$ cat config.mk
export PLATFORM = ihp-sg13g2
export DESIGN_NAME = cnt4_run_ctrl
export DESIGN_NICKNAME = d
export VERILOG_FILES = /design/src/rtl/cnt4_run_ctrl.sv
export SDC_FILE = /design/constraint.sdc
export NUM_CORES = 1
export LEC_CHECK = 0
export BUFFER_PORTS_ARGS = -buffer_cell sg13g2_buf_2
export CAP_MARGIN = 20
export CORE_AREA = 17 17 80 83
export CTS_CLUSTER_SIZE = 4
export DETAILED_ROUTE_END_ITERATION = 10
export DIE_AREA = 0 0 97 100
export PLACE_DENSITY = 0.6
export SLEW_MARGIN = 20
export SYNTH_ARGS = -nofsm -noshare
export SYNTH_HDL_FRONTEND = slang
export SYNTH_SLANG_ARGS = --single-unit
$ cat constraint.sdc
create_clock -name clk_i -period 1.08 [get_ports clk_i]
set_input_delay 0.324 -clock clk_i [delete_from_list [all_inputs] [get_ports clk_i]]
set_output_delay 0.324 -clock clk_i [all_outputs]
set_load 0.01 [all_outputs]
$ cat src/rtl/cnt4_run_ctrl.sv
// Run controller: counts 0..limit for (reps+1) passes, pulsing tick on each wrap and done at the end.
// Optional hold state is compiled in when CNT_CTRL_PAUSE_EN is defined.
module cnt4_run_ctrl #(
    parameter int unsigned CNT_W = 4
) (
    input  logic             clk_i,
    input  logic             reset_n_i,
    input  logic             start_i,
    input  logic             stop_i,
    input  logic [CNT_W-1:0] cfg_limit_i,
    input  logic [CNT_W-1:0] cfg_reps_i,
`ifdef CNT_CTRL_PAUSE_EN
    input  logic             pause_i,
`endif
    output logic [CNT_W-1:0] cnt_o,
    output logic             ack_o,
    output logic             busy_o,
    output logic             tick_o,
    output logic             done_o,
    output logic [CNT_W-1:0] rep_left_o
);

`ifdef CNT_CTRL_PAUSE_EN
    typedef enum logic [1:0] {StIdle, StRun, StDone, StPause} state_e;
`else
    typedef enum logic [1:0] {StIdle, StRun, StDone} state_e;
`endif

    state_e           state_q, state_d;
    logic [CNT_W-1:0] cnt_q, cnt_d;
    logic [CNT_W-1:0] lim_q, lim_d;
    logic [CNT_W-1:0] rep_q, rep_d;
    logic             ack_q, ack_d;
    logic             tick_q, tick_d;

    always_ff @(posedge clk_i or negedge reset_n_i) begin
        if (!reset_n_i) begin
            state_q <= StIdle;
            cnt_q   <= '0;
            lim_q   <= '0;
            rep_q   <= '0;
            ack_q   <= 1'b0;
            tick_q  <= 1'b0;
        end else begin
            state_q <= state_d;
            cnt_q   <= cnt_d;
            lim_q   <= lim_d;
            rep_q   <= rep_d;
            ack_q   <= ack_d;
            tick_q  <= tick_d;
        end
    end

    always_comb begin
        state_d = state_q;
        cnt_d   = cnt_q;
        lim_d   = lim_q;
        rep_d   = rep_q;
        ack_d   = 1'b0;
        tick_d  = 1'b0;
        unique case (state_q)
            StIdle: begin
                cnt_d = '0;
                if (start_i && !stop_i) begin
                    lim_d   = cfg_limit_i;
                    rep_d   = cfg_reps_i;
                    ack_d   = 1'b1;
                    state_d = StRun;
                end
            end
`ifdef CNT_CTRL_PAUSE_EN
            StRun, StPause: begin
`else
            StRun: begin
`endif
                // Stop wins over a coinciding wrap: no tick, no done.
                if (stop_i) begin
                    cnt_d   = '0;
                    rep_d   = '0;
                    state_d = StIdle;
                end
`ifdef CNT_CTRL_PAUSE_EN
                else if (pause_i) begin
                    state_d = StPause;
                end
`endif
                else if (cnt_q == lim_q) begin
                    cnt_d  = '0;
                    tick_d = 1'b1;
                    if (rep_q != '0) begin
                        rep_d   = rep_q - CNT_W'(1);
                        state_d = StRun;
                    end else begin
                        state_d = StDone;
                    end
                end else begin
                    cnt_d   = cnt_q + CNT_W'(1);
                    state_d = StRun;
                end
            end
            StDone: begin
                cnt_d   = '0;
                state_d = StIdle;
            end
            default: begin
                cnt_d   = '0;
                rep_d   = '0;
                state_d = StIdle;
            end
        endcase
    end

    assign cnt_o      = cnt_q;
    assign rep_left_o = rep_q;
    assign ack_o      = ack_q;
    assign tick_o     = tick_q;
    assign done_o     = (state_q == StDone);
`ifdef CNT_CTRL_PAUSE_EN
    assign busy_o     = (state_q == StRun) || (state_q == StPause);
`else
    assign busy_o     = (state_q == StRun);
`endif

endmodule

---- After elaboration in Yosys (flattened, before gate mapping) ----
Index checks and enable logic that the tools add are counted.
word-level totals
  bits in registers ....................... 16
  input bits .............................. 12
  output and inout bits ................... 12
  logic and storage cells ................. 39
operators by class
  add/subtract/negate cells ............... 2
  eq/ne operators ......................... 6
  mux-type cells .......................... 18
  bitwise gates (word level) .............. 1
  reduce and logical (&&, ||, !) cells .... 6
operators by type and width
  operator               number
  $mux W4                7
  $pmux W4 S3            1
  $mux W2                4
  $ne A3 B2 Y1 const B   2
  $mux W1                5
  $add A4 B1 Y4 const B  1
  $eq A4 B4 Y1           1
  $pmux W2 S2            1
  $reduce_and A4 Y1      1
  $reduce_bool A4 Y1     1
  $sub A4 B1 Y4 const B  1
  $eq A2 B1 Y1 const B   1
  $eq A2 B2 Y1 const B   1
  $logic_not A2 Y1       1
  $ne A2 B2 Y1 const B   1
  $reduce_and A2 Y1      1
  $logic_and A1 B1 Y1    1
  $logic_not A1 Y1       1
  $not A1 Y1             1

---- Depth between registers and ports, before layout ----
Gate-level depths: netlist (run 1).
  depth after elaboration ................. 5
  depth in mapped cells ................... 5
  gate-level depth less buffers ........... 4

---- Worst setup path before layout (run 1) ----
No wires, ideal clock.
  kind .................................... register to register
  from .................................... register cnt_q[1] (netlist: cnt_o[1])
  to ...................................... register rep_q[0] (netlist: rep_left_o[0])
  setup time .............................. 0.122 ns
  arrival time ............................ 0.844 ns
  required time ........................... 0.958 ns
  slack ................................... 0.114 ns
  cell stages (with the launch flop) ...... 6
  path buffers ............................ 1
  period minus slack after synthesis ...... 0.966 ns
  cell sequence ........................... dfrbpq_1 > xnor2_1 > nand4_1 > buf_4 > nor3_2 > mux2_1
on the way
  word-level cells in the longest chain between the ends .. 3
RTL lines
  what                                line  text
  start, declared                     30    logic [CNT_W-1:0] cnt_q, cnt_d;
  start signal, assigned              46    cnt_q <= cnt_d;
  $eq A4 B4 Y1                        87    else if (cnt_q == lim_q) begin
  $ne A3 B2 Y1 (no source line)       --
  $reduce_and A4 Y1 (no source line)  --
  end signal, assigned                48    rep_q <= rep_d;
  end, declared                       32    logic [CNT_W-1:0] rep_q, rep_d;
Every way passes these cells.
A chain may end at the register's enable or synchronous reset.

---- Worst setup path in the final report (run 1) ----
  from .................................... register state_q[0]
  to ...................................... output port done_o
on the way
  word-level cells in the longest chain between the ends .. 1
RTL lines
  what                    line  text
  start, declared         29    state_e state_q, state_d;
  start signal, assigned  38    state_q <= StIdle;
  start signal, assigned  45    state_q <= state_d;
  $eq A2 B2 Y1            117   assign done_o = (state_q == StDone);
  end, declared           19    output logic done_o,
Every way passes these cells.

==> out/results.ini, run 1 <==
[synth]
ys_seq_area_frac = 0.5320
syn-num-nets = 92
syn_inst = 80
synth_area_mm2 = 0.001473
synth_seq_cells = 16
synth_area_per_cell_um2 = 18.42
ys.flop_type = dfrbpq_1
synth.distinct_cells = 25
ys_warn_count = 1

[worst_setup_path]
crit_path_start_kind = flop
crit_type = flop to output port
worstPathRequired_ns = 0.76
cp_slowest_cell = dfrbpq_2
max_stage_delay_ns = 0.22
critical_path_peak_fanout = 6
crit_chain = buf_1 -> nor2b_1 -> buf_2
cp-end-kind = output port
r2r_slack_ns = 0.11
worstPathArrival_ns = 0.65

[placed_design]
place_area_mm2 = 0.001749
gp_congestion = 0.4708
dp.cells = 111
portBuffers = 23
dp_slack_ns = 0.002375
dp_hpwl_um = 2205

[detailed_routing]
wl_um = 2755
routedWlPerCell_um = 23.55
antenna_left = 0
first_pass_iters = 4
drt_iter0_markers = 19
drc_errors = 0
via_count = 659
viasPerCell = 5.632

[timing]
final_max_slew_viol_count = 0
min_period_ns = 0.9771
fin_crit_sh = 0.9047
hold_viol_final = 0
rsz0062_at_grt = no
slew_headroom = 0.9101
worstMarginPinSlew_ns = 0.2253
whs_ns = 0.3259
setup_tns_ns = 0
clock_skew_ns = 0.004193
drv_fanout = 0
fin_ws_ns = 0.1029
setup_violations = 0
max_freq_mhz = 1023

[final_layout]
layoutNonFillerInstCount = 117
finish.utilization = 0.4788
syn_to_final_growth_pct = 22.66
fin_area_mm2 = 0.001807
nets = 131
diodes = 0
fillers = 244
drive_gt1_frac = 0.2991

[floorplanning]
num_rows = 16
ioPinCount = 24
taps = 0
die_area_mm2 = 0.009700
start_util = 0.3904
coreArea_mm2 = 0.003774
die_x_um = 97
die_h_um = 100

[cts]
cts_tree = built
cts_hold_buf = 0
cts_buffers = 5
cts-htree-levels = 2
cts.sinks = 16
cts-root-buf = buf_2
clkSlewWorstSetupHoldPaths_ns = 0.05
cts_max_path_buffers = 2
clkLatencyLatePin_ns = 0.18

[grt]
track_usage = 0.04234
gr-total-overflow = 0
grt_pass1_vias = 685
antenna_found_initial = 0
grt_pass1_wl_um = 4233
grt_max_degree = 9

[run_status]
outcome = finished, final reports clean

[pwr]
finalPower_mw = 1.469
peakVddDrop_mv = 4.340
powerDensity_mw_per_mm2 = 813.0
p_leak_nw = 128.2

[worst_hold_path]
hold_class = input pin to flop

[job]
maxCapViolCount = 0

-- logic make-up (layout without fill, tap and decap cells) --
logic type	after synthesis	after routing	synth area share
DFF	16	16	0.5320
and+or+nand+nor	38	38	0.2389
muxes	6	6	0.07390
xor gates and xnor gates	7	7	0.06897
buffers and inverters	3	40	0.01724
AOI/OAI and AO/OA	10	10	0.06892
-- cell usage in the layout, fill, tap and decap left out, drive strengths merged, types with 3 or more instances in the layout --
cell type | Yosys | layout
buf | 1 | 38
dfrbpq | 16 | 16
nor2 | 10 | 10
nand2 | 6 | 6
mux2 | 6 | 6
xnor2 | 5 | 5
nand4 | 3 | 3
or2 | 3 | 3
nor2b | 3 | 3
a21oi | 3 | 3
o21ai | 3 | 3
nor3 | 3 | 3
-- cell type report --
cell class              count  area (µm²)  area share
repair buffers             33       299.4      0.1657
clock buffers               5       45.36     0.02510
multi-input cells          61       664.1      0.3675
inverters                   2       12.70    0.007028
flip-flops and latches     16       785.6      0.4347
-- synthesized netlist by cell type (3+ instances only) --
library cell	number	share of area
o21ai_1	3	0.018
mux2_1	6	0.074
nor2_1	8	0.039
nand2_1	6	0.030
xnor2_1	5	0.049
or2_1	3	0.018
dfrbpq_1	16	0.53
nor2b_1	3	0.018
nand4_1	3	0.022
a21oi_1	3	0.018
-- registers in the layout, indices dropped and copies added (netlist names) --
register	count
state_q	2
cnt_o	4
rep_left_o	4
ack_o	1
lim_q	4
tick_o	1
-- path summary, 6_finish.rpt --
kind | start | end | cells after the start
worst max-delay path | state_q[0] | done_o | 3
worst min-delay path | cfg_reps_i[3] | rep_left_o[3] | 3
worst max register to register | cnt_o[3] | rep_left_o[0] | 5
worst min register to register | lim_q[3] | lim_q[3] | 1
max in group asynchronous | reset_n_i | cnt_o[1] | 2
min in group asynchronous | reset_n_i | rep_left_o[1] | 1
-- power by group --
group | switching, mW | internal [mW] | total, mW
sequential | 0.0539 | 0.914 | 0.968
clock | 0.119 | 0.0913 | 0.211
combinational | 0.140 | 0.150 | 0.290
total | 0.313 | 1.16 | 1.47
-- critical path, delay by kind of cell (launching register included) --
family	cells	cell delay (ns)
DFF	1	0.22
buffers and inverters	2	0.20
and+or+nand+nor	1	0.06
-- metal layers --
layer   wire, µm  vias up  part of all wire  global-route usage
Metal5         0        -                 0                   0
Metal4        22        0            0.0080                   0
Metal3      1069        6              0.39             0.06039
Metal2      1663      288              0.60              0.1177
Metal1         -      365                 -                   -
-- timing repair --
action / CTS / global route
endpoints found under the setup margin: 0 / 5
resized for setup: 0 / 3
setup buffers: 0 / 1
No activity file was read; power rests on OpenSTA's default activity.
==> inputs of run 2 (changes only) <==
- BUFFER_PORTS_ARGS: -buffer_cell sg13g2_buf_2 -> -buffer_cell sg13g2_buf_4
==> run 2 against run 1 <==
  * Sequential share of layout area decreased by 2.9 points
  * Core utilization up 3.4 points
  * Worst hold slack got worse by 0.027 ns
  * Clock skew fell by 0.00079 ns
  * Cell count stayed put
  * Non-clock buffer count is the same
  * Fmax fell by 1.1%
  * Die area stayed put
==> out/results.ini, run 2 (synthesis gave the netlist of run 1 again) <==
[detailed_routing]
drt_iter0_markers = 18  ; -1
antenna_left = 0  ; unchanged
routedWlPerCell_um = 23.89  ; +1.5%
wl_um = 2795  ; +1.5%
first_pass_iters = 4  ; unchanged
viasPerCell = 5.547  ; -1.5%
drc_errors = 0  ; unchanged
via_count = 649  ; -1.5%

[cts]
cts_setup_buffers = 0  ; unchanged
clkSlewWorstSetupHoldPaths_ns = 0.05  ; about the same
cts-htree-levels = 2  ; unchanged
clkLatencyLatePin_ns = 0.19  ; about the same
cts.sinks = 16  ; unchanged
cts-root-buf = buf_2
cts_buffers = 5  ; unchanged
cts_tree = built
cts_max_path_buffers = 2  ; unchanged

[pwr]
powerDensity_mw_per_mm2 = 778.3  ; -4.3%
p_leak_nw = 124.2  ; -3.1%
finalPower_mw = 1.507  ; +2.6%
peakVddDrop_mv = 14.30  ; +230%

[grt]
grt_pass1_wl_um = 4536  ; +7.2%
grt_max_degree = 9  ; unchanged
antenna_found_initial = 0  ; unchanged
grt_pass1_vias = 715  ; +4.4%
gr-total-overflow = 0  ; unchanged
track_usage = 0.04580  ; +0.003454

[worst_setup_path]
worstPathRequired_ns = 0.76  ; about the same
cp-end-kind = output port
worstPathArrival_ns = 0.66  ; about the same
critical_path_peak_fanout = 7  ; +1
crit_type = flop to output port
crit_path_start_kind = flop

[final_layout]
syn_to_final_growth_pct = 31.40
nets = 131  ; unchanged
fillers = 228  ; -6.6%
drive_gt1_frac = 0.3162  ; +0.01709
final_common_cell = buf_4
diodes = 0  ; unchanged
final_cell_mix = 23 x buf_4, 15 x dfrbpq_1, 8 x nor2_1, 8 x buf_2

[timing]
setup_tns_ns = 0  ; unchanged
slew_headroom = 0.9121  ; +0.002011
setup_violations = 0  ; unchanged
rsz0062_at_grt = no
fin_crit_sh = 0.9152  ; +0.01050
min_period_ns = 0.9884  ; +0.01134 ns
drv_fanout = 0  ; unchanged
hold_viol_final = 0  ; unchanged
worstMarginPinSlew_ns = 0.2203  ; -0.005044 ns
max_freq_mhz = 1012  ; -1.1%
final_max_slew_viol_count = 0  ; unchanged
clock_skew_ns = 0.003405  ; -0.0007887 ns

[placed_design]
dp_hpwl_um = 2247  ; +1.9%
gp_congestion = 0.4705  ; about the same
portBuffers = 23  ; unchanged

[floorplanning]
num_rows = 16  ; unchanged
taps = 0  ; unchanged
start_util = 0.3904  ; unchanged
die_x_um = 97  ; unchanged
coreArea_mm2 = 0.003774  ; unchanged
die_h_um = 100  ; unchanged
ioPinCount = 24  ; unchanged
die_area_mm2 = 0.009700  ; unchanged

[run_status]
outcome = finished, final reports clean

[job]
maxCapViolCount = 0  ; unchanged

[worst_hold_path]
hold_class = input pin to flop

run 2: cell types whose count changed in the layout (fill, tap and decap cells not counted):
cell	previous run	this run
buf_4	0	23
buf_2	29	8
buf_1	8	6
run 2: per-stage QoR:
stage | hold slack, ns | util | setup slack (ns) | cell area, µm² | instances
floorplan | 0.3070 | - | 0.1140 | 1473 | 80
global placement | 0.3174 | 0.4990 | 0.06887 | 1883 | 112
detailed placement | 0.3216 | 0.4990 | 0.03724 | 1883 | 112
CTS | 0.2963 | 0.5115 | 0.04163 | 1931 | 117
global route | 0.2771 | 0.5130 | 0.001687 | 1936 | 117
finish | 0.2989 | 0.5130 | 0.09159 | 1936 | 117
run 2: cell type report:
| type | instances | area, µm² | share of cell area |
|---|---|---|---|
| Clock buffer | 5 | 45.36 | 0.02343 |
| Multi-Input combinational cell | 61 | 664.1 | 0.3430 |
| Timing Repair Buffer | 33 | 428.2 | 0.2212 |
| Inverter | 2 | 12.70 | 0.006560 |
| Sequential cell | 16 | 785.6 | 0.4058 |
run 2: path summary, 6_finish.rpt:
check	cells past startpoint	startpoint	end	slack, ns
max in group asynchronous	2	reset_n_i	state_q[1]	0.51
hold / removal	3	cfg_reps_i[3]	rep_left_o[3]	0.30
hold reg to reg	1	lim_q[1]	lim_q[1]	0.33
setup / recovery	3	state_q[0]	done_o	0.09
setup reg to reg	5	cnt_o[3]	rep_left_o[0]	0.11
min in group asynchronous	1	reset_n_i	lim_q[0]	0.31
run 2: report_power, final:
part           switching, mW  internal (mW)
clock                  0.131         0.0915
combinational          0.139          0.178
sequential            0.0537          0.913
total                  0.324           1.18
run 2: critical path: stages (launching register included):
cell      delay [ns]
dfrbpq_2        0.22
buf_2           0.09
nor2b_1         0.06
buf_4           0.10
run 2: layer usage:
| layer | routed length (µm) | vias to the layer above | global-route usage |
|---|---|---|---|
| Metal3 | 1117 | 4 | 0.06381 |
| Metal5 | 0 | - | 0 |
| Metal1 | - | 367 | - |
| Metal2 | 1668 | 278 | 0.1295 |
| Metal4 | 8 | 0 | 0 |
run 2: what timing repair did:
| item | 4_1_cts | 5_1_grt |
|---|---|---|
| hold buffers | 0 | 0 |
| resized for setup | 1 | 3 |
| gates cloned | 0 | 0 |
| endpoints found under the setup margin | 1 | 3 |
==> inputs of run 3 (changes only) <==
- ABC_AREA: default -> 1
- CTS_CLUSTER_SIZE: 4 -> default
- PLACE_DENSITY: 0.6 -> 0.62
==> run 3 against run 2 <==
  * Core utilization increased by 1.6 points
  * Sequential power increased by 22%
  * Final area grew 3.2%
  * Sequential cell count stayed put
  * Power grew 42%
  * Synthesized cell count increased by 28%
  * Via count is 9.2% higher
  * Routed wire length is 2.8% lower
  * Clock skew is 0.0043 ns higher
==> out/results.ini, run 3 <==
[synth]
synth_area_mm2 = 0.001568  ; +6.4%
syn-num-nets = 114  ; +24%
synth.distinct_cells = 20  ; -20%
ys_warn_count = 1  ; unchanged
ys_seq_area_frac = 0.5000  ; -0.03205
synth_area_per_cell_um2 = 15.37  ; -17%
synth_top_area_frac = 0.5000  ; -0.03205
synth_common_cells = 23 x nand2_1, 16 x dfrbpq_1, 12 x nor2_1, 10 x inv_1, 6 x nand3_1
synth_seq_cells = 16  ; unchanged
yosys.area.top_type = dfrbpq_1
netlist_top_cells_area = dfrbpq_1 50%, nand2_1 11%, nor2_1 5.6%
yosysMostFrequentCell = nand2_1
ys.flop_type = dfrbpq_1
syn_inst = 102  ; +28%

[final_layout]
drive_gt1_frac = 0.3088  ; -0.007416
layoutNonFillerInstCount = 136  ; +16%
fin_area_mm2 = 0.001998  ; +3.2%
diodes = 0  ; unchanged
nets = 150  ; +15%
syn_to_final_growth_pct = 27.43
final_cell_mix = 23 x nand2_1, 23 x buf_4, 16 x dfrbpq_1

[worst_hold_path]
hold_class = flop to flop
min_from = rep_left_o[2]
min_path_cells = 2  ; -1
whs_endpoint = rep_left_o[2]

[pwr]
p_int_mw = 1.528  ; +29%
finalPower_mw = 2.136  ; +42%
sw_frac_of_total = 0.2845  ; +0.06969
clockPowerShare = 0.102  ; -0.046
peakVddDrop_mv = 11.58  ; -19%
switchingPower_mw = 0.6078  ; +88%
p_leak_nw = 121.8  ; -1.9%
powerDensity_mw_per_mm2 = 1069  ; +37%
comb_power_share = 0.344  ; +0.134
pwr-share-seq = 0.554  ; -0.088

[worst_setup_path]
r2r_slack_ns = 0.13  ; +0.02 ns
crit_path_start_kind = flop
critical_path_peak_fanout = 4  ; -3
crit_chain = nor2b_2 -> buf_4
reg2reg_from = state_q[0]
crit_type = flop to output port
crit_buf_inv = 1  ; -1
worstPathRequired_ns = 0.76  ; about the same
worstPathArrival_ns = 0.67  ; about the same
cp-end-kind = output port
rr_endpoint = rep_left_o[3]
cp_slowest_cell = dfrbpq_1
r2r.worst_path.cells = 8  ; +3
critPathTopFamily = flip-flops
max_stage_delay_ns = 0.23  ; about the same

[cts]
cts.sinks = 16  ; unchanged
clkLatencyLatePin_ns = 0.19  ; about the same
clkSlewWorstSetupHoldPaths_ns = 0.05  ; about the same
cts_setup_buffers = 0  ; unchanged
cts-root-buf = buf_2
cts_max_path_buffers = 2  ; unchanged
cts_tree = built
cts_buffers = 5  ; unchanged
cts-htree-levels = 2  ; unchanged

[floorplanning]
die_h_um = 100  ; unchanged
start_util = 0.4154  ; +0.02500
taps = 0  ; unchanged
die_area_mm2 = 0.009700  ; unchanged
coreArea_mm2 = 0.003774  ; unchanged
ioPinCount = 24  ; unchanged
num_rows = 16  ; unchanged
die_x_um = 97  ; unchanged

[timing]
fin_crit_sh = 0.9215  ; +0.006347
setup_violations = 0  ; unchanged
slew_headroom = 0.9328  ; +0.02062
final_max_slew_viol_count = 0  ; unchanged
clock_skew_ns = 0.007712  ; +0.004308 ns
rsz0062_at_grt = no
min_period_ns = 0.9953  ; +0.006854 ns
hold_viol_final = 0  ; unchanged
whs_ns = 0.3183  ; +0.01939 ns
max_freq_mhz = 1005  ; -0.69%
drv_fanout = 0  ; unchanged
worstMarginPinSlew_ns = 0.1686  ; -0.05171 ns
fin_ws_ns = 0.08473  ; -0.006854 ns

[detailed_routing]
wl_metal4_um = 68  ; +750%
via_count = 709  ; +9.2%
wl_um = 2717  ; -2.8%
drt_iter0_markers = 74  ; +56
route.metal3.wl_um = 1137  ; +1.8%
first_pass_iters = 4  ; unchanged
routedWlPerCell_um = 19.98  ; -16%
wl_metal2_um = 1510  ; -9.5%
antenna_left = 0  ; unchanged
drc_errors = 0  ; unchanged
viasPerCell = 5.213  ; -6.0%

[grt]
grt_max_degree = 9  ; unchanged
grt_pass1_vias = 755  ; +5.6%
track_usage = 0.04580  ; unchanged
grt_pass1_wl_um = 4536  ; unchanged
antenna_found_initial = 0  ; unchanged
gr-total-overflow = 0  ; unchanged

[placed_design]
dp.cells = 131  ; +17%
gp_congestion = 0.4765  ; +1.3%
dp_slack_ns = -0.02456  ; -0.06180 ns
portBuffers = 23  ; unchanged
dp_hpwl_um = 2289  ; +1.9%
place_area_mm2 = 0.001949  ; +3.5%

[run_status]
outcome = finished, final reports clean

[job]
maxCapViolCount = 0  ; unchanged

## run 3: per-layer routing
metal   global-route usage  part of all wire  vias up
Metal1                   -                 -      398
Metal2              0.1193              0.56      292
Metal3             0.07102              0.42       19
Metal4                   0             0.025        0
Metal5                   0                 0        -
## run 3: how the worst max path moves through the flow
stage	depth (start not counted)	slack (ns)	endpoint	from
floorplan	7	0.13	rep_left_o[3]	stop_i
global placement	9	-0.01	rep_left_o[0]	start_i
detailed placement	9	-0.02	rep_left_o[3]	start_i
CTS	2	0.03	done_o	state_q[1]
global route	2	0.02	done_o	state_q[1]
finish	2	0.08	done_o	state_q[1]
## run 3: cells by family after synthesis
| group | Yosys count | share of synthesized area |
|---|---|---|
| multiplexers | 4 | 0.04630 |
| AND/OR/NAND/NOR | 54 | 0.2859 |
| flip-flops | 16 | 0.5000 |
| buffers and inverters | 14 | 0.05556 |
| AO/OA/AOI/OAI | 5 | 0.02894 |
| XOR/XNOR | 9 | 0.08333 |
## run 3: layout make-up
cell class | instances | area, µm²
fill | 225 | 1776
clock buffer | 5 | 45.36
multi-input combinational | 72 | 700.4
sequential | 16 | 783.8
inverter | 13 | 79.83
timing repair buffer | 30 | 388.3
## run 3: worst register-to-register path, stage by stage (launching register included)
cell	delay [ns]
dfrbpq_1	0.24
nor2_2	0.10
inv_2	0.04
nor2_1	0.04
nor2_2	0.07
nor2b_2	0.16
nand2_2	0.10
nand2_1	0.05
nand2_1	0.05
## run 3: power groups by stage
stage,Sequential [mW],Clock (mW),Combinational [mW]
floorplan,1.18,0,0.461
global placement,1.19,0,0.731
detailed placement,1.19,0,0.743
CTS,1.18,0.224,0.744
global route,1.21,0.253,0.825
finish,1.18,0.218,0.734
## run 3: repair_timing
item / CTS / global route
endpoints found under the hold margin: 0 / 0
hold buffers: 0 / 0
endpoints found under the setup margin: 0 / 1
resized for setup: 0 / 1
## run 3: metrics by stage
stage / setup TNS, ns / util
after floorplan: 0 / -
after global placement: -0.04900 / 0.5163
after detailed placement: -0.06112 / 0.5163
after CTS: 0 / 0.5284
after global routing: 0 / 0.5293
final: 0 / 0.5293
